[config.mk]
export PLATFORM = ihp-sg13g2
export DESIGN_NAME = piezo_tone_sequencer_flat
export DESIGN_NICKNAME = d
export VERILOG_FILES = /design/src/rtl/piezo_tone_sequencer_pkg.sv /design/src/rtl/piezo_tone_sequencer_if.sv /design/src/rtl/piezo_tone_sequencer_cue_rom.sv /design/src/rtl/piezo_tone_sequencer.sv /design/src/flat_wrapper.sv
export SDC_FILE = /design/constraint.sdc
export NUM_CORES = 1
export LEC_CHECK = 0
export ABC_AREA = 1
export BUFFER_PORTS_ARGS = -buffer_cell sg13g2_buf_2
export CAP_MARGIN = 25
export CORE_UTILIZATION = 60
export DETAILED_ROUTE_END_ITERATION = 12
export PLACE_DENSITY = 0.84
export SLEW_MARGIN = 10
export SYNTH_ARGS = -nofsm -noshare
export SYNTH_HDL_FRONTEND = slang
export SYNTH_HIERARCHICAL = 1
export SYNTH_SLANG_ARGS = --single-unit
[constraint.sdc]
create_clock -name clk -period 6.5 [get_ports clk]
set_clock_uncertainty 0.2 [all_clocks]
set_input_delay 0.325 -clock clk [delete_from_list [all_inputs] [get_ports clk]]
set_output_delay 0.325 -clock clk [all_outputs]
set_load 0.1 [all_outputs]
[src/rtl/piezo_tone_sequencer_pkg.sv]
`default_nettype none
// ============================================================================
// Module   : piezo_tone_sequencer_pkg
// Brief    : Shared cue IDs, FSM states, note half-periods and ROM entry type
//            for the piezo tone sequencer.
// Revision : 1.0 - initial release
// ============================================================================
package piezo_tone_sequencer_pkg;

   localparam int c_half_w = 18;
   localparam int c_dur_w  = 10;

   // Cue IDs; the numeric value is also the arbitration priority
   localparam logic [2:0] c_cue_none    = 3'd0;
   localparam logic [2:0] c_cue_click   = 3'd1;
   localparam logic [2:0] c_cue_correct = 3'd2;
   localparam logic [2:0] c_cue_fail    = 3'd3;
   localparam logic [2:0] c_cue_clear   = 3'd4;
   localparam logic [2:0] c_cue_explode = 3'd5;

   // main_fsm states that trigger the end-of-game jingles
   localparam logic [2:0] c_st_cleared  = 3'd5;
   localparam logic [2:0] c_st_exploded = 3'd6;

   // Half-periods in 50 MHz clock cycles
   localparam logic [c_half_w-1:0] c_half_2khz  = 18'd12500;
   localparam logic [c_half_w-1:0] c_half_c5    = 18'd47801;
   localparam logic [c_half_w-1:0] c_half_e5    = 18'd37936;
   localparam logic [c_half_w-1:0] c_half_g5    = 18'd31888;
   localparam logic [c_half_w-1:0] c_half_c6    = 18'd23878;
   localparam logic [c_half_w-1:0] c_half_e6    = 18'd18954;
   localparam logic [c_half_w-1:0] c_half_400hz = 18'd62500;
   localparam logic [c_half_w-1:0] c_half_200hz = 18'd125000;

   typedef enum logic [1:0] {
      ST_IDLE = 2'd0,
      ST_LOAD = 2'd1,
      ST_PLAY = 2'd2,
      ST_GAP  = 2'd3
   } state_t;

   typedef struct packed {
      logic [c_half_w-1:0] half;
      logic [c_dur_w-1:0]  dur;
      logic                last;
   } note_t;

   function automatic note_t mk_note(input logic [c_half_w-1:0] half,
                                     input logic [c_dur_w-1:0]  dur,
                                     input logic                last);
      note_t n;
      n.half = half;
      n.dur  = dur;
      n.last = last;
      return n;
   endfunction

endpackage
`default_nettype wire

[src/rtl/piezo_tone_sequencer_if.sv]
`default_nettype none
// ============================================================================
// Module   : piezo_tone_sequencer_if
// Brief    : Game-status inputs and buzzer/status outputs of the sequencer.
// Revision : 1.0 - initial release
// ============================================================================
interface piezo_tone_sequencer_if;
   logic [2:0] current_state;
   logic       key_pulse;
   logic       correct_pulse;
   logic       fail_pulse;
   logic       warn_active;
   logic       warn_tone;
   logic       mute;
   logic       piezo_out;
   logic       busy;
   logic [2:0] cue_id;

   modport master (
      output current_state, key_pulse, correct_pulse, fail_pulse,
             warn_active, warn_tone, mute,
      input  piezo_out, busy, cue_id
   );

   modport slave (
      input  current_state, key_pulse, correct_pulse, fail_pulse,
             warn_active, warn_tone, mute,
      output piezo_out, busy, cue_id
   );
endinterface
`default_nettype wire

[src/rtl/piezo_tone_sequencer_cue_rom.sv]
`default_nettype none
// ============================================================================
// Module   : piezo_tone_sequencer_cue_rom
// Brief    : Combinational note ROM, {cue, index} -> {half, dur, last}.
// Revision : 1.0 - initial release
// ============================================================================
module piezo_tone_sequencer_cue_rom
   import piezo_tone_sequencer_pkg::*;
(
   input  wire logic [2:0] cue_i,
   input  wire logic [1:0] idx_i,
   output note_t           note_o
);

   // Decode the cue/index pair; unused slots are a one-tick terminal rest
   always_comb begin
      note_o = mk_note('0, 10'd1, 1'b1);
      case ({cue_i, idx_i})
         {c_cue_click,   2'd0}: note_o = mk_note(c_half_2khz,  10'd20,   1'b1);
         {c_cue_correct, 2'd0}: note_o = mk_note(c_half_c6,    10'd100,  1'b0);
         {c_cue_correct, 2'd1}: note_o = mk_note(c_half_e6,    10'd100,  1'b1);
         {c_cue_fail,    2'd0}: note_o = mk_note(c_half_400hz, 10'd150,  1'b0);
         {c_cue_fail,    2'd1}: note_o = mk_note(c_half_200hz, 10'd250,  1'b1);
         {c_cue_clear,   2'd0}: note_o = mk_note(c_half_c5,    10'd120,  1'b0);
         {c_cue_clear,   2'd1}: note_o = mk_note(c_half_e5,    10'd120,  1'b0);
         {c_cue_clear,   2'd2}: note_o = mk_note(c_half_g5,    10'd120,  1'b0);
         {c_cue_clear,   2'd3}: note_o = mk_note(c_half_c6,    10'd120,  1'b1);
         {c_cue_explode, 2'd0}: note_o = mk_note(c_half_200hz, 10'd1000, 1'b1);
         default:               note_o = mk_note('0, 10'd1, 1'b1);
      endcase
   end

endmodule
`default_nettype wire

[src/rtl/piezo_tone_sequencer.sv]
`default_nettype none
// ============================================================================
// Module   : piezo_tone_sequencer
// Brief    : Priority-arbitrated audio cue player driving the piezo buzzer,
//            with event-1 warning pass-through and mute.
// Revision : 1.0 - initial release
// ============================================================================
module piezo_tone_sequencer
   import piezo_tone_sequencer_pkg::*;
#(
   parameter int TICK_DIV   = 50_000,
   parameter int TONE_SHIFT = 0,
   parameter int GAP_TICKS  = 5
) (
   input wire logic              clk,
   input wire logic              rst,
   piezo_tone_sequencer_if.slave snd_if
);

   localparam int          PRE_W      = (TICK_DIV > 1) ? $clog2(TICK_DIV) : 1;
   localparam logic [31:0] c_pre_last = 32'(TICK_DIV - 1);
   localparam logic [31:0] c_gap_tks  = 32'(GAP_TICKS);

   state_t              state_q, state_d;
   logic [2:0]          cue_q, cue_d;
   logic [1:0]          idx_q, idx_d;
   logic [c_half_w-1:0] half_q, half_d;
   logic [c_dur_w-1:0]  dur_q, dur_d;
   logic                last_q, last_d;
   logic                rest_q, rest_d;
   logic [c_half_w-1:0] tone_cnt_q, tone_cnt_d;
   logic                tone_q, tone_d;
   logic [PRE_W-1:0]    pre_q, pre_d;
   logic [c_dur_w-1:0]  tick_q, tick_d;
   logic [2:0]          prev_state_q;
   logic                piezo_q;

   note_t               w_note;
   logic [c_half_w-1:0] w_half_shift;
   logic [c_half_w-1:0] w_half_eff;
   logic [2:0]          w_req_id;
   logic                w_accept;
   logic                w_pre_wrap;
   logic                w_play_done;
   logic                w_gap_done;

   piezo_tone_sequencer_cue_rom u_rom (
      .cue_i  (cue_q),
      .idx_i  (idx_q),
      .note_o (w_note)
   );

   // Scale the ROM half-period and never let it reach zero (rests are flagged separately)
   assign w_half_shift = w_note.half >> TONE_SHIFT;
   assign w_half_eff   = (w_half_shift == '0) ? {{(c_half_w-1){1'b0}}, 1'b1} : w_half_shift;

   assign w_pre_wrap  = (32'(pre_q) == c_pre_last);
   assign w_play_done = ((32'(tick_q) + 32'd1) >= 32'(dur_q));
   assign w_gap_done  = ((32'(tick_q) + 32'd1) >= c_gap_tks);

   // Pick the highest-priority request this cycle; preempt only strictly lower cues
   always_comb begin
      w_req_id = c_cue_none;
      if (snd_if.key_pulse)     w_req_id = c_cue_click;
      if (snd_if.correct_pulse) w_req_id = c_cue_correct;
      if (snd_if.fail_pulse)    w_req_id = c_cue_fail;
      if ((snd_if.current_state == c_st_cleared) && (prev_state_q != c_st_cleared))
         w_req_id = c_cue_clear;
      if ((snd_if.current_state == c_st_exploded) && (prev_state_q != c_st_exploded))
         w_req_id = c_cue_explode;
      w_accept = (w_req_id > cue_q);
   end

   // Sequencer next-state: note fetch, tone toggling, duration and gap timing
   always_comb begin
      state_d    = state_q;
      cue_d      = cue_q;
      idx_d      = idx_q;
      half_d     = half_q;
      dur_d      = dur_q;
      last_d     = last_q;
      rest_d     = rest_q;
      tone_cnt_d = tone_cnt_q;
      tone_d     = tone_q;
      pre_d      = pre_q;
      tick_d     = tick_q;

      case (state_q)
         ST_IDLE: begin
            tone_d = 1'b0;
         end
         ST_LOAD: begin
            half_d     = w_half_eff;
            dur_d      = w_note.dur;
            last_d     = w_note.last;
            rest_d     = (w_note.half == '0);
            tone_d     = 1'b0;
            tone_cnt_d = '0;
            pre_d      = '0;
            tick_d     = '0;
            state_d    = ST_PLAY;
         end
         ST_PLAY: begin
            if (!rest_q) begin
               if (tone_cnt_q == (half_q - {{(c_half_w-1){1'b0}}, 1'b1})) begin
                  tone_cnt_d = '0;
                  tone_d     = ~tone_q;
               end else begin
                  tone_cnt_d = tone_cnt_q + {{(c_half_w-1){1'b0}}, 1'b1};
               end
            end
            if (w_pre_wrap) begin
               pre_d = '0;
               if (w_play_done) begin
                  tone_d  = 1'b0;
                  tick_d  = '0;
                  state_d = ST_GAP;
               end else begin
                  tick_d = tick_q + 10'd1;
               end
            end else begin
               pre_d = pre_q + PRE_W'(1);
            end
         end
         ST_GAP: begin
            tone_d = 1'b0;
            if (w_pre_wrap) begin
               pre_d = '0;
               if (w_gap_done) begin
                  tick_d = '0;
                  if (last_q) begin
                     cue_d   = c_cue_none;
                     idx_d   = '0;
                     state_d = ST_IDLE;
                  end else begin
                     idx_d   = idx_q + 2'd1;
                     state_d = ST_LOAD;
                  end
               end else begin
                  tick_d = tick_q + 10'd1;
               end
            end else begin
               pre_d = pre_q + PRE_W'(1);
            end
         end
         default: state_d = ST_IDLE;
      endcase

      // An accepted request restarts from the first note of the new cue
      if (w_accept) begin
         cue_d      = w_req_id;
         idx_d      = '0;
         tone_d     = 1'b0;
         tone_cnt_d = '0;
         state_d    = ST_LOAD;
      end
   end

   // Sequencer state register
   always_ff @(posedge clk) begin
      if (rst) begin
         state_q    <= ST_IDLE;
         cue_q      <= c_cue_none;
         idx_q      <= '0;
         half_q     <= '0;
         dur_q      <= '0;
         last_q     <= 1'b0;
         rest_q     <= 1'b0;
         tone_cnt_q <= '0;
         tone_q     <= 1'b0;
         pre_q      <= '0;
         tick_q     <= '0;
      end else begin
         state_q    <= state_d;
         cue_q      <= cue_d;
         idx_q      <= idx_d;
         half_q     <= half_d;
         dur_q      <= dur_d;
         last_q     <= last_d;
         rest_q     <= rest_d;
         tone_cnt_q <= tone_cnt_d;
         tone_q     <= tone_d;
         pre_q      <= pre_d;
         tick_q     <= tick_d;
      end
   end

   // Previous main_fsm state for edge detection, and the registered output mux
   // (fed from tone_d so the buzzer pin toggles on the same edge as the tone)
   always_ff @(posedge clk) begin
      if (rst) begin
         prev_state_q <= 3'd0;
         piezo_q      <= 1'b0;
      end else begin
         prev_state_q <= snd_if.current_state;
         if (snd_if.mute)
            piezo_q <= 1'b0;
         else if (snd_if.warn_active)
            piezo_q <= snd_if.warn_tone;
         else
            piezo_q <= tone_d;
      end
   end

   assign snd_if.piezo_out = piezo_q;
   assign snd_if.busy      = (cue_q != c_cue_none);
   assign snd_if.cue_id    = cue_q;

endmodule
`default_nettype wire
[src/flat_wrapper.sv]
// flat-port wrapper written by rule: the top's interface ports become plain ports
module piezo_tone_sequencer_flat import piezo_tone_sequencer_pkg::*;
#(
   parameter int TICK_DIV   = 50_000,
   parameter int TONE_SHIFT = 0,
   parameter int GAP_TICKS  = 5
)
  (clk, rst, snd_if_current_state, snd_if_key_pulse, snd_if_correct_pulse, snd_if_fail_pulse, snd_if_warn_active, snd_if_warn_tone, snd_if_mute, snd_if_piezo_out, snd_if_busy, snd_if_cue_id);
  piezo_tone_sequencer_if snd_if_i ();
  input wire logic clk;
  input wire logic rst;
  input wire logic [$bits(snd_if_i.current_state)-1:0] snd_if_current_state;
  input wire logic [$bits(snd_if_i.key_pulse)-1:0] snd_if_key_pulse;
  input wire logic [$bits(snd_if_i.correct_pulse)-1:0] snd_if_correct_pulse;
  input wire logic [$bits(snd_if_i.fail_pulse)-1:0] snd_if_fail_pulse;
  input wire logic [$bits(snd_if_i.warn_active)-1:0] snd_if_warn_active;
  input wire logic [$bits(snd_if_i.warn_tone)-1:0] snd_if_warn_tone;
  input wire logic [$bits(snd_if_i.mute)-1:0] snd_if_mute;
  output wire logic [$bits(snd_if_i.piezo_out)-1:0] snd_if_piezo_out;
  output wire logic [$bits(snd_if_i.busy)-1:0] snd_if_busy;
  output wire logic [$bits(snd_if_i.cue_id)-1:0] snd_if_cue_id;
  assign snd_if_i.current_state = snd_if_current_state;
  assign snd_if_i.key_pulse = snd_if_key_pulse;
  assign snd_if_i.correct_pulse = snd_if_correct_pulse;
  assign snd_if_i.fail_pulse = snd_if_fail_pulse;
  assign snd_if_i.warn_active = snd_if_warn_active;
  assign snd_if_i.warn_tone = snd_if_warn_tone;
  assign snd_if_i.mute = snd_if_mute;
  assign snd_if_piezo_out = snd_if_i.piezo_out;
  assign snd_if_busy = snd_if_i.busy;
  assign snd_if_cue_id = snd_if_i.cue_id;
  piezo_tone_sequencer #(.TICK_DIV(TICK_DIV), .TONE_SHIFT(TONE_SHIFT), .GAP_TICKS(GAP_TICKS)) u_core (.clk(clk), .rst(rst), .snd_if(snd_if_i));
endmodule
[ihp-sg13g2_excerpts/config.mk]
# From ihp-sg13g2/config.mk (excerpt)
# A value set with ?= is a default, which the design's own settings replace.
export DONT_USE_CELLS += \
sg13g2_lgcp_1 \
sg13g2_sighold \
sg13g2_slgcp_1 \
sg13g2_dfrbp_2
export IO_PLACER_V ?= Metal2
export IO_PLACER_H ?= Metal3
export CORE_MARGIN ?= 17.5
export PLACE_DENSITY ?= 0.65
export MIN_ROUTING_LAYER    ?= Metal2
export MAX_ROUTING_LAYER    ?= Metal5
[ihp-sg13g2_excerpts/tech.lef]
# From ihp-sg13g2/lef/sg13g2_tech.lef (excerpt)
LAYER Metal2
  TYPE ROUTING ;
  DIRECTION VERTICAL ;
  PITCH 0.48 ;
  WIDTH 0.20 ;
END Metal2
LAYER Metal3
  TYPE ROUTING ;
  DIRECTION HORIZONTAL ;
  PITCH 0.42 ;
  WIDTH 0.20 ;
END Metal3
LAYER Metal4
  TYPE ROUTING ;
  DIRECTION VERTICAL ;
  PITCH 0.48 ;
  WIDTH 0.20 ;
END Metal4
LAYER Metal5
  TYPE ROUTING ;
  DIRECTION HORIZONTAL ;
  PITCH 0.42 ;
  WIDTH 0.20 ;
END Metal5
# From ihp-sg13g2/lef/sg13g2_stdcell.lef (excerpt)
SITE CoreSite
  CLASS CORE ;
  SIZE 0.48 BY 3.78 ;
END CoreSite
[ihp-sg13g2_excerpts/setRC.tcl]
# From ihp-sg13g2/setRC.tcl (excerpt)
# Resistance in kohm and capacitance in pF, per um of wire. Final timing uses extracted values instead.
set_layer_rc -layer Metal2 -resistance 2.53519E-03 -capacitance 1.69121E-04
set_layer_rc -layer Metal3 -resistance 1.54329E-03 -capacitance 1.82832E-04
set_layer_rc -layer Metal4 -resistance 6.31424E-04 -capacitance 1.66454E-04
set_layer_rc -layer Metal5 -resistance 6.84051E-04 -capacitance 8.57431E-05
set_wire_rc -signal -resistance 2.07259E-03 -capacitance 1.73072E-04
set_wire_rc -clock -resistance 2.48603E-03 -capacitance 1.44812E-04
[ihp-sg13g2_excerpts/cells.lib]
/* Parts of the Liberty data used for synthesis and timing (excerpt, values as in the source). It
   holds, for a selection of cell families, the type with the most total area after synthesis of run
   1. Some cells of the worst setup path after synthesis of run 1 are included. Delay tables are
   given for some arcs of that path, cut to the rows and columns near its slews and loads. Other
   cells, attributes and tables are omitted. */
/* ihp-sg13g2/lib/sg13g2_stdcell_typ_1p20V_25C.lib */
library (sg13g2_stdcell_typ_1p20V_25C) {
  delay_model : table_lookup;
  capacitive_load_unit (1,pf);
  leakage_power_unit : "1pW";
  time_unit : "1ns";
  voltage_unit : "1V";
  nom_temperature : 25;
  nom_voltage : 1.2;
  operating_conditions (sg13g2_stdcell_typ_1p20V_25C) {
    process : 1;
    temperature : 25;
    voltage : 1.2;
  }
  lu_table_template (TIMING_DELAY_7x7ds1) {
    variable_1 : input_net_transition;
    variable_2 : total_output_net_capacitance;
  }
  cell (sg13g2_buf_8) {
    area : 23.5872;
    pin (X) {
      direction : "output";
      function : "A";
      timing () {
        related_pin : "A";
        timing_sense : positive_unate;
        timing_type : combinational;
        cell_rise (TIMING_DELAY_7x7ds1) {
          index_1 ("0.0966, 0.174, 0.3294");
          index_2 ("0.001, 0.1872");
          values ( \
            "0.0936785, 0.167695", \
            "0.118276, 0.194256", \
            "0.153844, 0.234287" \
          );
        }
      }
    }
    pin (A) {
      direction : "input";
      capacitance : 0.00856578;
    }
  }
  cell (sg13g2_dfrbpq_1) {
    area : 48.9888;
    cell_leakage_power : 510.516;
    pin (Q) {
      direction : "output";
      function : "IQ";
      timing () {
        related_pin : "CLK";
        timing_sense : non_unate;
        timing_type : rising_edge;
        cell_fall (TIMING_DELAY_7x7ds1) {
          index_1 ("0.0186, 0.0966");
          index_2 ("0.001, 0.0234");
          values ( \
            "0.154285, 0.209118", \
            "0.191894, 0.246853" \
          );
        }
      }
    }
    pin (CLK) {
      direction : "input";
      capacitance : 0.00276968;
    }
    pin (D) {
      direction : "input";
      capacitance : 0.00141962;
    }
    pin (RESET_B) {
      direction : "input";
      capacitance : 0.00508666;
    }
    ff (IQ,IQN) {
      clear : "RESET_B'";
      clocked_on : "CLK";
      next_state : "D";
    }
  }
  cell (sg13g2_inv_1) {
    area : 5.4432;
    cell_leakage_power : 63.0032;
    pin (Y) {
      direction : "output";
      function : "!(A)";
    }
    pin (A) {
      direction : "input";
      capacitance : 0.00286745;
    }
  }
  cell (sg13g2_nand2_1) {
    area : 7.2576;
    cell_leakage_power : 81.2456;
    pin (Y) {
      direction : "output";
      function : "!(A*B)";
      timing () {
        related_pin : "A";
        timing_sense : negative_unate;
        timing_type : combinational;
        cell_rise (TIMING_DELAY_7x7ds1) {
          index_1 ("0.0966, 0.174, 0.3294");
          index_2 ("0.001, 0.0234, 0.039");
          values ( \
            "0.0437056, 0.129513, 0.174291", \
            "0.0541793, 0.163308, 0.213434", \
            "0.0673349, 0.215685, 0.278617" \
          );
        }
      }
    }
    pin (A) {
      direction : "input";
      capacitance : 0.00288593;
    }
    pin (B) {
      direction : "input";
      capacitance : 0.00297812;
    }
  }
  cell (sg13g2_nor2_2) {
    area : 10.8864;
    pin (Y) {
      direction : "output";
      function : "!(A+B)";
      timing () {
        related_pin : "B";
        timing_sense : negative_unate;
        timing_type : combinational;
        cell_rise (TIMING_DELAY_7x7ds1) {
          index_1 ("0.0186, 0.0966, 0.174");
          index_2 ("0.001, 0.0234, 0.039");
          values ( \
            "0.0310609, 0.0993172, 0.144975", \
            "0.0515849, 0.133242, 0.179925", \
            "0.062146, 0.161613, 0.212425" \
          );
        }
      }
    }
    pin (A) {
      direction : "input";
      capacitance : 0.00580332;
    }
    pin (B) {
      direction : "input";
      capacitance : 0.00560432;
    }
  }
  cell (sg13g2_nor2b_2) {
    area : 12.7008;
    pin (Y) {
      direction : "output";
      function : "!(A+!B_N)";
      timing () {
        related_pin : "A";
        timing_sense : negative_unate;
        timing_type : combinational;
        cell_fall (TIMING_DELAY_7x7ds1) {
          index_1 ("0.0186, 0.0966, 0.174");
          index_2 ("0.001, 0.0468, 0.078");
          values ( \
            "0.0200522, 0.0762119, 0.112291", \
            "0.0392955, 0.122412, 0.161426", \
            "0.0494213, 0.157155, 0.202748" \
          );
        }
      }
    }
    pin (A) {
      direction : "input";
      capacitance : 0.00567165;
    }
    pin (B_N) {
      direction : "input";
      capacitance : 0.00268047;
    }
  }
  cell (sg13g2_o21ai_1) {
    area : 9.072;
    pin (Y) {
      direction : "output";
      function : "!((A1+A2)*B1)";
      timing () {
        related_pin : "A2";
        timing_sense : negative_unate;
        timing_type : combinational;
        cell_rise (TIMING_DELAY_7x7ds1) {
          index_1 ("0.0186, 0.0966, 0.174");
          index_2 ("0.001, 0.0234");
          values ( \
            "0.0584838, 0.216364", \
            "0.0878974, 0.251992", \
            "0.108542, 0.286795" \
          );
        }
      }
    }
    pin (A1) {
      direction : "input";
      capacitance : 0.00337155;
    }
    pin (A2) {
      direction : "input";
      capacitance : 0.0033406;
    }
    pin (B1) {
      direction : "input";
      capacitance : 0.00320963;
    }
  }
}
After elaboration in Yosys (flattened, before gate mapping)
Memories as Yosys holds them, arrays and structs flattened. Cells that the tools add are included.

$add $sub $neg: 6. Magnitude comparators: 3. Equal/unequal tests: 18. Multiplexer cells: 36. Bitwise operators: 1. Reduce and logical (&&, ||, !) cells: 23.

Operators with widths (number): $mux W18 (3); $mux W10 (4); $pmux W18 S2 (1); $ge A32 B10 Y1 (1); $ge A32 B3 Y1 const B (1); $pmux W16 S2 (1); $pmux W10 S3 (1); $mux W3 (9); $add A18 B1 Y18 const B (1); $eq A18 B18 Y1 (1); $logic_not A18 Y1 (1); $sub A18 B1 Y18 const B (1); $add A16 B1 Y16 const B (1); $eq A16 B16 Y1 const B (1); $mux W16 (1); $ne A3 B1 Y1 const B (4); $reduce_bool A2 Y1 (6); $add A10 B1 Y11 const B (1); $add A10 B1 Y10 const B (1); $mux W2 (5); $reduce_and A5 Y1 (2); $mux W1 (9); $ne A2 B1 Y1 const B (4); $eq A3 B3 Y1 const B (2); other kinds (18) (25).

Register bits after elaboration: 86. Bits in read-only memories: 896. Bits of input ports: 11. Logic and storage cells: 102. Memories kept: 1.

Memory list: (name not given) (depth 32, bits a word 28, rd ports 1, clocked after Yosys merged registers in 0, write ports 0, RTL line piezo_tone_sequencer_cue_rom.sv:18) `case ({cue_i, idx_i})`.

Logic depth before layout (Yosys ltp)
Gate-level depths: netlist of run 1.

Depth in word-level cells: 9. Mapped depth: 22.

Cells and area by module
Netlist of run 1, hierarchy kept.

Modules (own cells, without submodules): piezo_tone_sequencer (instances 1, cells an instance 631, area an instance 8852.3 um^2, sequential area each 4213.0 um^2); piezo_tone_sequencer_cue_rom (instances 1, cells an instance 65, area an instance 528.0 um^2, sequential area each 0.0 um^2).

Worst setup path after synthesis of run 1
No wires, ideal clock.

Kind: register -> register. From: register u_core.half_q[0]. To: register u_core.tone_cnt_q[15]. Library setup time: 0.125 ns. Arrival time: 1.878 ns. Setup slack: 4.297 ns. Cell stages (with the launch flop): 20. Path buffers: 3. Clock period less this slack: 2.203 ns. Cells stage by stage: dfrbpq_1 -> nor2_2 -> nand4_1 -> nor3_2 -> nand3_1 -> nor3_2 -> nand3_1 -> buf_4 -> nor2_2 -> nand3_1 -> nand2_1 -> nand2_1 -> nand2_2 -> nand3_1 -> nor2_2 -> nor2b_2 -> o21ai_1 -> buf_8 -> buf_16 -> nor3_2.

Word-level cells in the longest chain between the ends: 5.

Ends and longest elaborated chain: start: declaration (RTL line piezo_tone_sequencer.sv:27) `logic [c_half_w-1:0] half_q, half_d;`; start signal: assignment (RTL line piezo_tone_sequencer.sv:177) `half_q <= half_d;`; $sub A18 B1 Y18 (RTL line piezo_tone_sequencer.sv:105) `if (tone_cnt_q == (half_q - {{(c_half_w-1){1'b0}}, 1'b1})) begin`; $eq A18 B18 Y1 (RTL line piezo_tone_sequencer.sv:105); $mux W18 (RTL line piezo_tone_sequencer.sv:105); $mux W18 (RTL line piezo_tone_sequencer.sv:104) `if (!rest_q) begin`; $pmux W18 S2 (RTL line piezo_tone_sequencer.sv:88) `case (state_q)`; end signal: assignment (RTL line piezo_tone_sequencer.sv:181) `tone_cnt_q <= tone_cnt_d;`; end: declaration (RTL line piezo_tone_sequencer.sv:31) `logic [c_half_w-1:0] tone_cnt_q, tone_cnt_d;`.

Every way passes these cells. The select of a mux whose other input is x is not followed. A chain may end at the register's enable or synchronous reset.

Final worst setup path of run 1
From: register u_core.half_q[0]. To: register u_core.tone_cnt_q[10].

Same word-level chain as after synthesis.

Use of the excerpt's cells after synthesis of run 1
Instances and area: dfrbpq_1 (number 86, area of all instances 4213.0 um^2); nand2_1 (number 109, area of all instances 791.1 um^2); inv_1 (number 112, area of all instances 609.6 um^2); o21ai_1 (number 60, area of all instances 544.3 um^2); nor2_2 (number 13, area of all instances 141.5 um^2); buf_8 (number 1, area of all instances 23.6 um^2); nor2b_2 (number 1, area of all instances 12.7 um^2); other types (24) (number 314, area of all instances 3044.4 um^2); total (number 696, area of all instances 9380.3 um^2).

Slew, load and delay along the worst setup path after synthesis of run 1
No wires, ideal clock.

Kind: register -> register. Launch clock arrival: 0.0000 ns.

Arcs: dfrbpq_1 (arc CLK to Q, transitions rise to fall, input slew 0.0000 ns, fanout 5, load 0.0184 pF, cell delay 0.1878 ns); nor2_2 (arc A to Y, transitions fall to rise, input slew 0.0643 ns, fanout 4, load 0.0139 pF, cell delay 0.0939 ns); nand4_1 (arc A to Y, transitions rise to fall, input slew 0.0802 ns, fanout 4, load 0.0140 pF, cell delay 0.1846 ns); nor3_2 (arc C to Y, transitions fall to rise, input slew 0.1898 ns, fanout 3, load 0.0088 pF, cell delay 0.1253 ns); nand3_1 (arc A to Y, transitions rise to fall, input slew 0.1147 ns, fanout 3, load 0.0111 pF, cell delay 0.1418 ns); nor3_2 (arc C to Y, transitions fall to rise, input slew 0.1259 ns, fanout 3, load 0.0088 pF, cell delay 0.1125 ns); nand3_1 (arc A to Y, transitions rise to fall, input slew 0.1062 ns, fanout 1, load 0.0036 pF, cell delay 0.0885 ns); buf_4 (arc A to X, transitions fall to fall, input slew 0.0687 ns, fanout 6, load 0.0248 pF, cell delay 0.1032 ns); nor2_2 (arc B to Y, transitions fall to rise, input slew 0.0352 ns, fanout 1, load 0.0029 pF, cell delay 0.0415 ns); nand3_1 (arc A to Y, transitions rise to fall, input slew 0.0346 ns, fanout 3, load 0.0112 pF, cell delay 0.1122 ns); nand2_1 (arc A to Y, transitions fall to rise, input slew 0.1167 ns, fanout 1, load 0.0029 pF, cell delay 0.0543 ns); nand2_1 (arc A to Y, transitions rise to fall, input slew 0.0419 ns, fanout 1, load 0.0055 pF, cell delay 0.0570 ns); nand2_2 (arc A to Y, transitions fall to rise, input slew 0.0473 ns, fanout 1, load 0.0029 pF, cell delay 0.0304 ns); nand3_1 (arc A to Y, transitions rise to fall, input slew 0.0311 ns, fanout 1, load 0.0058 pF, cell delay 0.0779 ns); nor2_2 (arc A to Y, transitions fall to rise, input slew 0.0741 ns, fanout 3, load 0.0117 pF, cell delay 0.0903 ns); nor2b_2 (arc A to Y, transitions rise to fall, input slew 0.0739 ns, fanout 2, load 0.0060 pF, cell delay 0.0419 ns); o21ai_1 (arc A2 to Y, transitions fall to rise, input slew 0.0278 ns, fanout 1, load 0.0087 pF, cell delay 0.1166 ns); buf_8 (arc A to X, transitions rise to rise, input slew 0.1245 ns, fanout 8, load 0.0382 pF, cell delay 0.1174 ns); buf_16 (arc A to X, transitions rise to rise, input slew 0.0369 ns, fanout 10, load 0.0575 pF, cell delay 0.0760 ns); nor3_2 (arc C to Y, transitions rise to fall, input slew 0.0290 ns, fanout 1, load 0.0014 pF, cell delay 0.0253 ns).

Arrival time: 1.8785 ns. Required time: 6.1754 ns. Setup slack: 4.2970 ns.

==> reports/metrics.cfg, run 1 <==
[finish]
nets = 833
nFillCells = 764
antenna_cells = 0
most-common-layout-cells = 122 x inv_1, 109 x nand2_1, 86 x dfrbpq_1, 86 x tiehi, 63 x nor2_1
multiInputGateArea_sq_um = 4278
drive_gt1_share_pct = 8.554
final_area_sq_um = 10630
syn2layout_area_growth_pct = 13.35
seq_area_sq_um = 4213
final_common_cell = inv_1
final_util_pct = 70.70

[yosys]
synth-simple-area-share_pct = 29.59
synth.distinct_cells = 31
yosys_warnings = 5
yosysTopAreaCell = dfrbpq_1
synth.area.top_cells = dfrbpq_1 45%, nand2_1 8.4%, inv_1 6.5%
avgSynthCellArea_sq_um = 13.48
synth_top_area_share_pct = 44.91
ys_ff_latch = 86
seq_area_frac_synth_pct = 44.91
synth.area.mux_share_pct = 0
synth_area_sq_um = 9380
syn_inst = 696
synth_comb_area_leader = simple AND/OR/NAND/NOR gates
synth-xor-area-share_pct = 3.714
synth-compound-area-share_pct = 12.30

[clock_tree]
cts.clk_slew.worst_paths_ns = 0.04
holdBufCountCts = 7
ctsLongestPathBuffers = 2
clock_latency_ns = 0.33
cts_max_level = 4
cts.root.buffer_cell = buf_4
numCtsBuffers = 17
cts_tree = built
cts_resized = 0
clock-sinks = 86
cts_setup_buffers = 0

[worst_hold_path]
hold_class = flop to flop
hp-start = u_core/pre_q[2]$_SDFFE_PP0P_

[die]
initial_core_util_pct = 62.38
pin_count = 16
dieArea_sq_um = 25610
die_h_um = 160.0
tap_cells = 0
die_x_um = 160.0
coreArea_sq_um = 15040
row_count = 32

[route]
ant_nets = 0
dr.pass1.iters = 4
via_per_inst = 5.729
drc = 0
drtIter0Drc = 304
post_drt_wl_per_cell_um = 18.95
num_vias = 4755
routed_wl_um = 15730

[placed_design]
portBuffers = 15
pre_cts_ws_ns = 3.364
post_dp_cell_area_sq_um = 10070
dp_hpwl_um = 12230
gp_congestion = 0.5324

[setup_path]
startpoint_type = flop
reg2reg_from = u_core/half_q[0]$_SDFFE_PP0P_
cp.arrival_ns = 3.23
crit_fanout = 8
crit_type = flop to flop
startpoint = u_core/half_q[0]$_SDFFE_PP0P_
endpoint_kind = flop
crit_required_ns = 6.51

[timing]
fmax_mhz = 310.7
fin_crit_ns = 3.219
whs_ns = 0.09188
relSlewSlack_pct = 86.83
drv_fanout = 1
period_share_pct = 49.52
rsz0062_at_grt = no
finalSetupViolations = 0
setup_slack_ns = 3.281
hold_violations = 0
tns_ns = 0
slew_violations = 0
max_slew.worst_pin.slew_ns = 0.3301

[power_and_ir_drop]
power_frac_comb_pct = 16.4
p_int_w = 0.001022
p_leak_nw = 315.9
vdd_drop_max_uv = 1937
powerDensity_nw_per_um2 = 125.0
clockPowerShare_pct = 24.7
power.net_switching_w = 0.0003063
seq_power_share_pct = 58.9
swShare_pct = 23.04

[status]
status = finished, violations left
violations = fanout limit

[global_routing]
grt.total_usage_pct = 8.847
first_global_vias = 4712
grt.overflow.total = 0
grt_pass1_wl_um = 27090
antenna_found_initial = 0
grt_max_degree = 17

[job]
drv_cap = 0

==> cells in the mapped netlist <==
master,n
nand4_1,16
nand2_1,109
nor3_1,22
a21oi_1,62
xor2_1,3
nor3_2,14
a22oi_1,3
inv_4,2
inv_1,112
o21ai_1,60
nand3_1,42
dfrbpq_1,86
nor2b_1,4
tiehi,1
and2_1,5
nor4_1,7
tielo,1
nand2b_1,13
nand3b_1,4
nor2_1,63
or2_1,1
a221oi_1,1
inv_2,4
nor2_2,13
buf_1,18
buf_4,1
nor2b_2,1
xnor2_1,21
buf_8,1
buf_16,1
nand2_2,5
==> state kept, by name (all words and copies together), names as in the netlist <==
name / flops
u_core/tick_q: 10
u_core/snd_if.piezo_out: 1
u_core/snd_if.cue_id: 3
u_core/dur_q: 10
u_core/prev_state_q: 3
u_core/state_q: 2
u_core/tone_cnt_q: 18
u_core/rest_q: 1
u_core/tone_q: 1
u_core/pre_q: 16
u_core/last_q: 1
u_core/idx_q: 2
u_core/half_q: 18
==> per-layer routing <==
layer	up-vias	wire (um)	global-route usage [%]	share of wire (%)
Metal5	-	0	0	0
Metal4	0	855	0.1415	5.4
Metal3	176	6375	12.72	41
Metal2	2092	8497	23.89	54
Metal1	2487	-	-	-
==> final cells by class <==
class,count,share of cell area (%)
repair buffers,43,3.788
clock buffers,17,3.686
multi-input cells,469,40.24
inverters,118,6.212
flip-flops and latches,86,39.62
clock inverters,10,0.5119
tie cells,87,5.939
==> cells by family after synthesis <==
| logic type | after synthesis |
|---|---|
| buf+inv | 139 |
| simple gates | 319 |
| other cells | 2 |
| xor+xnor | 24 |
| compound gates | 126 |
| flops | 86 |
==> power groups by stage <==
stage	Combinational (W)	Sequential, W	Clock, W
5_1_grt	0.000243	0.000786	0.000358
4_1_cts	0.000214	0.000783	0.000336
3_5_place_dp	0.000209	0.000790	0
3_3_place_gp	0.000200	0.000789	0
6_report	0.000217	0.000783	0.000329
2_1_floorplan	0.000164	0.000791	0
==> final timing paths <==
check / to / slack, ns / cells after the start
max reg2reg: u_core/tone_cnt_q[10]$_SDFFE_PP0P_ / 3.28 / 18
min reg2reg: u_core/pre_q[2]$_SDFFE_PP0P_ / 0.09 / 2
min: u_core/pre_q[2]$_SDFFE_PP0P_ / 0.09 / 2
max: u_core/tone_cnt_q[10]$_SDFFE_PP0P_ / 3.28 / 18
==> through the flow <==
stage | instances | total power (W)
floorplan | 781 | 0.0009550
detailed placement | 796 | 0.0009993
finish | 830 | 0.001329
global placement | 796 | 0.0009887
CTS | 830 | 0.001333
global route | 830 | 0.001387
==> worst max-delay path, stage by stage, from the launching register on <==
cell and delay [ns]:
dfrbpq_1 0.23, nor2_2 0.11, nand4_1 0.22, nor3_2 0.16, nand3_1 0.19, nor3_2 0.14
nand3_1 0.29, nor2_2 0.12, nand3_1 0.18, nand2_1 0.07, nand2_1 0.08, nand2_2 0.04
nand3_1 0.10, nor2_2 0.13, nor2b_2 0.05, o21ai_1 0.28, buf_1 0.21, buf_1 0.23
nor3_1 0.07
(Power assumes the default switching activity.)
==> inputs of run 2 (changes only) <==
==> constraint.sdc (replaced) <==
create_clock -name clk -period 3.2 [get_ports clk]
set_clock_uncertainty 0.2 [all_clocks]
set_input_delay 0.16 -clock clk [delete_from_list [all_inputs] [get_ports clk]]
set_output_delay 0.16 -clock clk [all_outputs]
set_load 0.1 [all_outputs]
==> run 2 against run 1 <==
Against the previous run:
- non-clock buffer count increased by 8
- sequential power increased by 100%
- maximum frequency increased by 11%
- sequential share of layout area decreased by 0.45 points
- worst setup slack got worse by 3.0 ns
- cell count increased by 0.96%
- critical path depth increased by 1
- combinational power increased by 110%
- the run still ends with fanout limit unresolved
- highest routed layer is now Metal5
- largest power group unchanged
- final area increased by 1.1%
- die area unchanged
- register-to-register slack got worse by 3.0 ns
- via count increased by 1.6%
==> reports/metrics.cfg, run 2 (same netlist as run 1, synthesis figures left out) <==
[status]
status = finished, violations left
violations = fanout limit

[clock_tree]
clock-sinks = 86
cts_max_level = 4
numCtsBuffers = 17
cts.clk_slew.worst_paths_ns = 0.03
cts_resized = 0
clock_latency_ns = 0.33
ctsLongestPathBuffers = 2
cts_tree = built
cts.root.buffer_cell = buf_4

[setup_path]
startpoint = u_core/half_q[0]$_SDFFE_PP0P_
worst_path_dominant_cell_family = simple AND/OR/NAND/NOR gates
crit_fanout = 6
crit_chain = nor2_2, nand4_1, nor3_2, nand3_1, nor3_2, nand3_1, buf_4, nor2_2, nand3_1, nand2_1, nand2_1, nand2_2, nand3_1, nor2_2, nand2_1, nand2_1, nand3_1, a21oi_1, dlygate4sd3_1
max_stage_delay_ns = 0.37
crit_end = u_core/snd_if.piezo_out$_SDFF_PP0_
crit_buf_inv = 2
reg2reg_slack_ns = 0.29
worstSetupPathDepth = 19
crit_type = flop to flop
regToRegEndpoint = u_core/snd_if.piezo_out$_SDFF_PP0_
critPathMostFrequentCell = nand3_1
worstRegToRegCells = 19
cp.arrival_ns = 2.93
endpoint_kind = flop
cp_slowest_cell = dlygate4sd3_1
crit_required_ns = 3.22
startpoint_type = flop
reg2reg_from = u_core/half_q[0]$_SDFFE_PP0P_

[timing]
drv_fanout = 1
fin_crit_ns = 2.908
fmax_mhz = 343.9
relSlewSlack_pct = 87.96
hold_violations = 0
rsz0062_at_grt = no
tns_ns = 0
slew_violations = 0
finalSetupViolations = 0
period_share_pct = 90.87
max_slew.worst_pin.slew_ns = 0.3018

[power_and_ir_drop]
clockPowerShare_pct = 24.6
p_leak_nw = 314.8
swShare_pct = 22.99
powerDensity_nw_per_um2 = 251.7
seq_power_share_pct = 58.7
vdd_drop_max_uv = 7125
total_power_w = 0.002707
power.net_switching_w = 0.0006222
p_int_w = 0.002084
power_frac_comb_pct = 16.7

[placed_design]
portBuffers = 15
gp_congestion = 0.5498
dp_hpwl_um = 12030
post_dp_cell_area_sq_um = 10080

[die]
coreArea_sq_um = 15040
tap_cells = 0
pin_count = 16
die_h_um = 160.0
die_x_um = 160.0
initial_core_util_pct = 62.38
row_count = 32
dieArea_sq_um = 25610

[route]
drtIter0Drc = 361
routed_wl_um = 16000
num_vias = 4830
ant_nets = 0
via_per_inst = 5.764
drc = 0
post_drt_wl_per_cell_um = 19.09
dr.pass1.iters = 6

[finish]
nets = 841
most-common-layout-cells = 122 x inv_1, 109 x nand2_1, 86 x dfrbpq_1, 86 x tiehi, 63 x nor2_1
antenna_cells = 0
drive_gt1_share_pct = 8.711
final_common_cell = inv_1
final_area_sq_um = 10750
syn2layout_area_growth_pct = 14.64
reg_top3 = u_core/half_q x18, u_core/tone_cnt_q x18, u_core/pre_q x16

[global_routing]
grt_pass1_wl_um = 26910
antenna_found_initial = 0
first_global_vias = 4603
grt.total_usage_pct = 8.812
grt_max_degree = 17
grt.overflow.total = 0

[job]
drv_cap = 0

[worst_hold_path]
hold_class = flop to flop

## run 2: cell types whose count changed in the layout (fill, tap and decap cells not counted)
cell and delta:
dlygate4sd3_1 +6, buf_4 +1, buf_2 +1
## run 2: cell type report
class	instances	area, sq um
multi-input cells	469	4278
flip-flops and latches	86	4213
repair buffers	51	524.4
tie cells	87	631.4
inverters	118	660.4
fillers	737	4284
clock buffers	17	391.9
clock inverters	10	54.43
## run 2: routing by layer
layer   track usage, %  wire length (um)
Metal2           24.16              8568
Metal3           12.22              6383
Metal4          0.3714              1018
Metal5               0                29
## run 2: how the worst min path moves through the flow
stage                                       from                           endpoint  slack (ns)  cells after the start
finish              u_core/pre_q[2]$_SDFFE_PP0P_       u_core/pre_q[2]$_SDFFE_PP0P_        0.09                      2
global route        u_core/pre_q[2]$_SDFFE_PP0P_       u_core/pre_q[2]$_SDFFE_PP0P_        0.11                      2
CTS                 u_core/pre_q[2]$_SDFFE_PP0P_       u_core/pre_q[2]$_SDFFE_PP0P_         0.1                      2
detailed placement  u_core/pre_q[2]$_SDFFE_PP0P_       u_core/pre_q[2]$_SDFFE_PP0P_        0.09                      2
global placement    u_core/pre_q[2]$_SDFFE_PP0P_       u_core/pre_q[2]$_SDFFE_PP0P_        0.08                      2
floorplan                snd_if_current_state[2]  u_core/prev_state_q[2]$_SDFF_PP0_        0.05                      1
## run 2: repair_timing
action                     CTS  global route
hold buffers                13             0
setup buffers                0             1
hold endpoints to repair    16             0
setup endpoints to repair    0             3
## run 2: worst reg2reg max path, stage by stage (launching register included)
cell           delay [ns]
dfrbpq_1             0.22
nor2_2               0.11
nand4_1              0.28
nor3_2               0.17
nand3_1              0.17
nor3_2               0.15
nand3_1              0.11
buf_4                0.11
nor2_2               0.05
nand3_1              0.14
nand2_1              0.06
nand2_1              0.06
nand2_2              0.04
nand3_1              0.09
nor2_2               0.11
nand2_1              0.10
nand2_1              0.05
nand3_1              0.12
a21oi_1              0.09
dlygate4sd3_1        0.37
## run 2: stage by stage
stage                     util, %  hold slack (ns)  setup WS [ns]  cells
after floorplan                 -          0.05013         0.9970    781
after global placement      67.04          0.08017         0.5931    797
after detailed placement    67.04          0.08677         0.4210    797
after CTS                   71.42          0.09754         0.1816    837
after global routing        71.51           0.1076        0.05177    838
final                       71.51          0.09133         0.2922    838
## run 2: power by group through the flow
stage	clock (W)	combinational, W	sequential, W
6_report	0.000666	0.000451	0.00159
5_1_grt	0.000723	0.000503	0.00159
4_1_cts	0.000680	0.000440	0.00159
3_5_place_dp	0	0.000422	0.00160
3_3_place_gp	0	0.000408	0.00160
2_1_floorplan	0	0.000333	0.00161
==> inputs of run 3 (changes only) <==
--- a/config.mk
+++ b/config.mk
@@ -9,6 +9,7 @@
 export BUFFER_PORTS_ARGS = -buffer_cell sg13g2_buf_2
 export CAP_MARGIN = 25
 export CORE_UTILIZATION = 60
+export CTS_BUF_LIST = sg13g2_buf_16
 export DETAILED_ROUTE_END_ITERATION = 12
 export PLACE_DENSITY = 0.84
 export SLEW_MARGIN = 10
==> run 3 against run 2 <==
Against the previous run:
- the run still ends with fanout limit unresolved
- sequential share of layout area fell by 0.94 points
- sequential power about the same
- flip-flop and latch count unchanged
==> reports/metrics.cfg, run 3 (same netlist as run 1, synthesis figures left out) <==
[status]
status = finished, violations left
violations = fanout limit

[power_and_ir_drop]
p_leak_nw = 308.7
powerDensity_nw_per_um2 = 285.8
vdd_drop_max_uv = 10610

[placed_design]
pre_cts_ws_ns = 0.4210
gp_congestion = 0.5498
portBuffers = 15
dp_hpwl_um = 12030

[route]
dr.pass1.iters = 4
wl_metal2_um = 8610
drc = 0
drtIter0Drc = 327
metal3_length_um = 6338
ant_nets = 0
routed_wl_um = 15830
post_drt_wl_per_cell_um = 19.05
metal4_length_um = 881
num_vias = 4741
via_per_inst = 5.705

[clock_tree]
ctsLongestPathBuffers = 2
clock_latency_ns = 0.22
numCtsBuffers = 17
cts.clk_slew.worst_paths_ns = 0.02
cts_tree = built
cts.root.buffer_cell = buf_16
clock-sinks = 86
cts_max_level = 4

[timing]
fmax_mhz = 351.7
tns_ns = 0
period_share_pct = 88.84
finalSetupViolations = 0
slew_violations = 0
setup_slack_ns = 0.3571
fin_crit_ns = 2.843
relSlewSlack_pct = 88.39
max_slew.worst_pin.slew_ns = 0.2912
rsz0062_at_grt = no
hold_violations = 0
drv_fanout = 1

[global_routing]
grt.overflow.total = 0
first_global_vias = 4617
grt.total_usage_pct = 8.678
antenna_found_initial = 0
grt_max_degree = 17
grt_pass1_wl_um = 26590

[setup_path]
critPathMostFrequentCell = nand3_1
cp.arrival_ns = 2.75
crit_type = flop to flop
crit_required_ns = 3.11
crit_chain = nor2_2, nand4_1, nor3_2, nand3_1, nor3_2, nand3_1, buf_4, nor3_2, nand3_1, nand3_1, nand3_1, nor2_2, nand2_1, nand2_1, nand3_1, a21oi_1, dlygate4sd3_1
crit_fanout = 6
max_stage_delay_ns = 0.37
cp_slowest_cell = dlygate4sd3_1
worstRegToRegCells = 17
endpoint_kind = flop
startpoint_type = flop

[die]
tap_cells = 0
die_h_um = 160.0
dieArea_sq_um = 25610
row_count = 32
die_x_um = 160.0
coreArea_sq_um = 15040
initial_core_util_pct = 62.38
pin_count = 16

[finish]
seq_area_sq_um = 4213
antenna_cells = 0
final_common_cell = inv_1
syn2layout_area_growth_pct = 17.47
nets = 834
multiInputGateArea_sq_um = 4278
nFillCells = 710
most-common-layout-cells = 122 x inv_1, 109 x nand2_1, 86 x dfrbpq_1, 86 x tiehi, 63 x nor2_1
drive_gt1_share_pct = 8.785
reg_top3 = u_core/half_q x18, u_core/tone_cnt_q x18, u_core/pre_q x16

[worst_hold_path]
hold_depth = 4
hold_class = primary input to flop

[job]
drv_cap = 0

run 3: cell type report:
class	count	share of cell area (%)
timing repair buffer	44	3.721
tie	87	5.730
clock inverter	10	0.4940
inverter	118	5.994
multi-input combinational	469	38.83
sequential	86	38.23
clock buffer	17	6.998
run 3: path summary, 6_finish.rpt:
path / from / to / slack, ns
worst max-delay path: u_core/half_q[0]$_SDFFE_PP0P_ / u_core/snd_if.piezo_out$_SDFF_PP0_ / 0.36
worst min-delay path: rst / u_core/half_q[17]$_SDFFE_PP0P_ / 0.06
worst max register to register: u_core/half_q[0]$_SDFFE_PP0P_ / u_core/snd_if.piezo_out$_SDFF_PP0_ / 0.36
worst min register to register: u_core/pre_q[2]$_SDFFE_PP0P_ / u_core/pre_q[2]$_SDFFE_PP0P_ / 0.09
run 3: what timing repair did:
action / 4_1_cts / 5_1_grt
setup buffers: 0 / 1
resized for setup: 0 / 0
setup endpoints to repair: 0 / 12
hold endpoints to repair: 4 / 0
hold buffers: 6 / 0
run 3: worst max-delay path: cells and delay by family (launching register included):
kind | cells | cell delay (ns)
AO/OA/AOI/OAI | 1 | 0.09
buffers and inverters | 2 | 0.48
flip-flops | 1 | 0.21
AND/OR/NAND/NOR | 14 | 1.74
run 3: report_power, final:
part	switching (W)	internal [W]	total, W
Sequential	0.0000442	0.00155	0.00159
Clock	0.000337	0.000774	0.00111
Combinational	0.000296	0.000148	0.000444
Total	0.000677	0.00247	0.00315
run 3: layer usage:
layer	share of wire, %	global-route usage (%)
Metal2	54	23.24
Metal3	40	12.33
Metal4	5.6	0.5306
Metal5	0	0
run 3: stage by stage:
step / utilization, % / power, W / cell area [sq um] / cells / hold WS [ns]
5_1_grt: 73.27 / 0.003267 / 11020 / 831 / 0.03643
6_report: 73.27 / 0.003149 / 11020 / 831 / 0.05991
3_3_place_gp: 67.04 / 0.002010 / 10080 / 797 / 0.08017
3_5_place_dp: 67.04 / 0.002027 / 10080 / 797 / 0.08677
2_1_floorplan: - / 0.001940 / 9997 / 781 / 0.05013
4_1_cts: 73.18 / 0.003156 / 11000 / 830 / 0.04130
